==> src/rtl/fwd_sel_unit.sv <==
// Operand-forwarding control for the EX stage.
// Tracks destination tags of in-flight instructions and produces registered
// 4:1 operand-mux selects for the instruction entering EX. It also flags
// load-use hazards so that ID holds and EX takes a bubble.
module fwd_sel_unit #(
   parameter int unsigned REG_AW   = 5,
   parameter int unsigned ZERO_REG = 0
) (
   input  logic              clk,
   input  logic              rst_n,
   input  logic              id_valid,
   input  logic [REG_AW-1:0] id_rs1,
   input  logic [REG_AW-1:0] id_rs2,
   input  logic [REG_AW-1:0] id_rd,
   input  logic              id_regwrite,
   input  logic              id_is_load,
   input  logic              hold,
   input  logic              flush,
   output logic [1:0]        fwd_a_sel,
   output logic [1:0]        fwd_b_sel,
   output logic              load_use_stall
);

   localparam logic [REG_AW-1:0] ZeroReg  = REG_AW'(ZERO_REG);
   // Slot order, youngest first: EX, MEM, WB, RET.
   localparam int unsigned       NumSlots = 4;

   typedef struct packed {
      logic              valid;
      logic [REG_AW-1:0] rd;
      logic              regwrite;
      logic              is_load;
   } slot_t;

   // Values match the operand-mux data input order.
   typedef enum logic [1:0] {
      SelRegFile = 2'b00,
      SelExMem   = 2'b01,
      SelMemWb   = 2'b10,
      SelRetired = 2'b11
   } sel_e;

   slot_t slot_q [NumSlots];
   slot_t slot_d [NumSlots];
   sel_e  sel_a_q, sel_a_d;
   sel_e  sel_b_q, sel_b_d;
   sel_e  sel_a_new, sel_b_new;
   logic  ex_is_load;
   logic  ex_hits_rs;

   // A slot produces register r only if it is a live writer of a real register.
   function automatic logic slot_writes(input slot_t s, input logic [REG_AW-1:0] r);
      return s.valid && s.regwrite && (s.rd == r) && (r != ZeroReg);
   endfunction

   // Youngest-first search. The select names where the value sits once the
   // consumer is in EX, so each producer is one stage further down by then.
   function automatic sel_e search(input slot_t ex, input slot_t mem, input slot_t wb,
                                   input logic [REG_AW-1:0] rs);
      sel_e sel;
      if (slot_writes(ex, rs)) begin
         sel = SelExMem;
      end else if (slot_writes(mem, rs)) begin
         sel = SelMemWb;
      end else if (slot_writes(wb, rs)) begin
         sel = SelRetired;
      end else begin
         sel = SelRegFile;
      end
      return sel;
   endfunction

   // Candidate selects for the ID instruction against the current slots.
   always_comb begin
      sel_a_new = search(slot_q[0], slot_q[1], slot_q[2], id_rs1);
      sel_b_new = search(slot_q[0], slot_q[1], slot_q[2], id_rs2);
   end

   // Load-use hazard: the load in EX cannot forward in time to the next EX.
   always_comb begin
      ex_is_load     = slot_q[0].valid && slot_q[0].is_load && slot_q[0].regwrite
                       && (slot_q[0].rd != ZeroReg);
      ex_hits_rs     = (slot_q[0].rd == id_rs1) || (slot_q[0].rd == id_rs2);
      load_use_stall = id_valid && ex_is_load && ex_hits_rs && !hold && !flush;
   end

   // Next-state: hold freezes everything; flush and stall insert a bubble.
   always_comb begin
      slot_d  = slot_q;
      sel_a_d = sel_a_q;
      sel_b_d = sel_b_q;
      if (!hold) begin
         // Older instructions always advance, even on flush or stall.
         for (int i = NumSlots - 1; i > 0; i--) begin
            slot_d[i] = slot_q[i-1];
         end
         if (flush || load_use_stall) begin
            slot_d[0] = '0;
            sel_a_d   = SelRegFile;
            sel_b_d   = SelRegFile;
         end else begin
            slot_d[0] = '{valid:    id_valid,
                          rd:       id_rd,
                          regwrite: id_regwrite,
                          is_load:  id_is_load};
            sel_a_d   = id_valid ? sel_a_new : SelRegFile;
            sel_b_d   = id_valid ? sel_b_new : SelRegFile;
         end
      end
   end

   // Slot tags and registered selects.
   always_ff @(posedge clk or negedge rst_n) begin
      if (!rst_n) begin
         for (int i = 0; i < NumSlots; i++) begin
            slot_q[i] <= '0;
         end
         sel_a_q <= SelRegFile;
         sel_b_q <= SelRegFile;
      end else begin
         slot_q  <= slot_d;
         sel_a_q <= sel_a_d;
         sel_b_q <= sel_b_d;
      end
   end

   // Drive the mux selects straight from the registers.
   always_comb begin
      fwd_a_sel = sel_a_q;
      fwd_b_sel = sel_b_q;
   end

endmodule

==> config.mk <==
export PLATFORM = ihp-sg13g2
export DESIGN_NAME = fwd_sel_unit
export DESIGN_NICKNAME = d
export VERILOG_FILES = /design/src/rtl/fwd_sel_unit.sv
export SDC_FILE = /design/constraint.sdc
export NUM_CORES = 1
export LEC_CHECK = 0
export BUFFER_PORTS_ARGS = -buffer_cell sg13g2_buf_2
export CORE_ASPECT_RATIO = 0.9
export CORE_MARGIN = 20
export CORE_UTILIZATION = 25
export DETAILED_ROUTE_END_ITERATION = 12
export GPL_TIMING_DRIVEN = 0
export PLACE_DENSITY = 0.5
export SYNTH_ARGS = -nofsm -noshare
export SYNTH_HDL_FRONTEND = slang
export SYNTH_SLANG_ARGS = --single-unit
==> constraint.sdc <==
create_clock -name clk -period 0.9 [get_ports clk]
set_input_delay 0.18 -clock clk [delete_from_list [all_inputs] [get_ports clk]]
set_output_delay 0.18 -clock clk [all_outputs]
set_load 0.1 [all_outputs]
==> impl_metrics.csv <==
group,metric,value,unit
final_layout,fin_util,31.2,%
clock_network,ctsHoldBuffers,0,
grt,antenna_found_initial,0,
floorplanning,die-area,0.0208,mm²
detailed_routing,routed_wl,5940,µm
critical_path,crit_type,"register to primary output",
detailed_routing,wire_per_inst,29.8,µm
grt,grt_max_degree,9,
floorplanning,coreArea,0.0103,mm²
timing,slew_headroom,90.3,%
timing,maxSlewViolCount,0,
floorplanning,die_x,150,µm
logic_synthesis,synth_area_leaders,"dfrbpq_1 (47%), mux2_1 (9.4%), xnor2_1 (8.6%)",
clock_network,clk_pin_slew,50,ps
grt,grt_pass1_vias,1320,
detailed_routing,num_vias,1178,
timing,fin_skew,3.87,ps
clock_network,cts_buffers,5,
power_and_ir_drop,p_per_area,805,mW/mm²
logic_synthesis,syn-mean-instance-area,18.6,µm²
critical_path,rrSetupSlack,-260,ps
timing,fin_hold_ws,158,ps
final_layout,fin_nets,220,
logic_synthesis,syn_nets,168,
place,dp_hpwl,4640,µm
timing,tightest_slew,244,ps
logic_synthesis,synth_top_area_share,47.0,%
floorplanning,io_pins,27,
run_status,violations,"setup timing",
place,placed_area,0.00300,mm²
floorplanning,die_y,139,µm
place,portBuffers,25,
logic_synthesis,yosys.cell_types.count,21,
logic_synthesis,postSynthCellCount,146,
logic_synthesis,yosys_warnings,1,
floorplanning,start_util,26.2,%
job,maxCapViolCount,0,
floorplanning,rows,25,
final_layout,nFillCells,717,
grt,grt_pass1_wl,8910,µm
timing,hold_viol,0,
power_and_ir_drop,finalPower,2.60,mW
clock_network,clk_latency,200,ps
power_and_ir_drop,peakVddDrop,8.38,mV
final_layout,area_growth,19.0,%
timing,setup_viol,13,
clock_network,htreeDepth,2,
clock_network,clock-root-buffer,"buf_4",
detailed_routing,ant_nets,0,
power_and_ir_drop,total_leakage_power,454,nW
final_layout,mostFrequentLayoutCell,"buf_2",
timing,fin_crit_sh,137,%
logic_synthesis,synth_top_area_cell,"dfrbpq_1",
clock_network,clockBufferDepth,2,
timing,finalWorstSetupSlack,-335,ps
final_layout,num_antenna_cells,0,
final_layout,multiInputGateArea,0.00139,mm²
timing,fmax,810,MHz
critical_path,end_kind,"primary output",
critical_path,path_max_fanout,5,
grt,grt_usage,3.96,%
timing,rsz0062_at_grt,"true",
detailed_routing,route.detailed.drc,0,
clock_network,cts.sinks,26,
floorplanning,nWellTaps,0,
critical_path,cp-start-kind,"register",
place,place_congestion,0.495,
final_layout,final_cell_mix,"buf_2 (25), buf_1 (23), dfrbpq_1 (21)",
timing,tns,-2730,ps
grt,overflow,0,
run_status,status,"finished, violations left",
detailed_routing,drtIter0Drc,34,
clock_network,cts_tree,"done",
logic_synthesis,netlist_area,0.00271,mm²
critical_path,worstPathRequired,720,ps
detailed_routing,first_pass_iters,4,
final_layout,drive_gt1_share,22.6,%
final_layout,design_area,0.00323,mm²
detailed_routing,post_drt_via_cell_ratio,5.92,
hold_path,hold_path.class,"input pin to register",
final_layout,regArea,0.00128,mm²
logic_synthesis,seq_area_frac_synth,47.0,%
timing,period_minus_slack,1230,ps
timing,drv_fanout,0,
critical_path,crit_arrival,1050,ps
logic_synthesis,synth.ff_latch_count,26,
[layer usage]
| layer | track usage (%) | routed length (µm) |
|---|---|---|
| Metal3 | 7.73 | 3110 |
| Metal2 | 8.12 | 2750 |
| Metal5 | 0 | 0 |
| Metal4 | 0 | 75 |
[metrics by stage]
stage               cells  worst slack, ps
CTS                   196             -343
floorplan             146             -169
finish                199             -335
global placement      171             -327
global route          199             -408
detailed placement    178             -320
[power breakdown]
part	internal (mW)	switching, mW	total (mW)
clock network	0.225	0.259	0.484
logic	0.187	0.158	0.345
registers	1.69	0.0732	1.77
total	2.10	0.490	2.60
[flip-flops by register name, summed over array words and instances, names as in the netlist]
name / count
fwd_a_sel: 2
slot_q: 22
fwd_b_sel: 2
[critical path, stage by stage (launching register included)]
cell,delay (ps)
dfrbpq_2,220
xor2_1,120
nor3_2,140
a22oi_1,140
nor2_2,100
buf_8,130
[cells by family after synthesis]
family | synth area share [%]
and+or+nand+nor | 19.1
buffers and inverters | 2.41
AOI/OAI and AO/OA | 6.09
muxes | 9.37
xor gates and xnor gates | 16.1
DFF | 47.0
[cells in the mapped netlist]
cell / count
nor3_2: 3
dfrbpq_1: 26
a21oi_1: 2
nand4_1: 6
nand2_1: 14
nand2b_1: 9
or2_1: 1
mux2_1: 14
buf_8: 1
buf_2: 1
nor2_1: 3
xnor2_1: 16
nor4_1: 5
xor2_1: 14
and2_1: 2
a22oi_1: 1
and4_1: 7
inv_1: 2
o21ai_1: 15
buf_1: 3
or4_1: 1
[final timing paths]
path / start / to / cells past startpoint
max: slot_q[29]$_DFFE_PN0N_ / load_use_stall / 5
max reg2reg: slot_q[29]$_DFFE_PN0N_ / fwd_b_sel[0]$_DFFE_PN0N_ / 7
min in group asynchronous: rst_n / slot_q[13]$_DFFE_PN0N_ / 2
max in group asynchronous: rst_n / fwd_a_sel[0]$_DFFE_PN0N_ / 3
min: id_regwrite / slot_q[25]$_DFFE_PN0N_ / 3
min reg2reg: slot_q[24]$_DFFE_PN0N_ / slot_q[24]$_DFFE_PN0N_ / 2
[timing repair]
item / 4_1_cts / 5_1_grt
setup buffers: 18 / 3
pin swaps: 7 / 7
endpoints found under the setup margin: 13 / 13
resized for setup: 7 / 1
[area by class of cell]
type | instances | share of cell area [%]
multi-input cells | 113 | 43.2
flip-flops and latches | 26 | 39.8
repair buffers | 45 | 12.0
clock buffers | 6 | 2.47
plain buffers | 5 | 1.86
clock inverters | 2 | 0.337
inverters | 2 | 0.337
No activity file was read; power rests on OpenSTA's default activity.
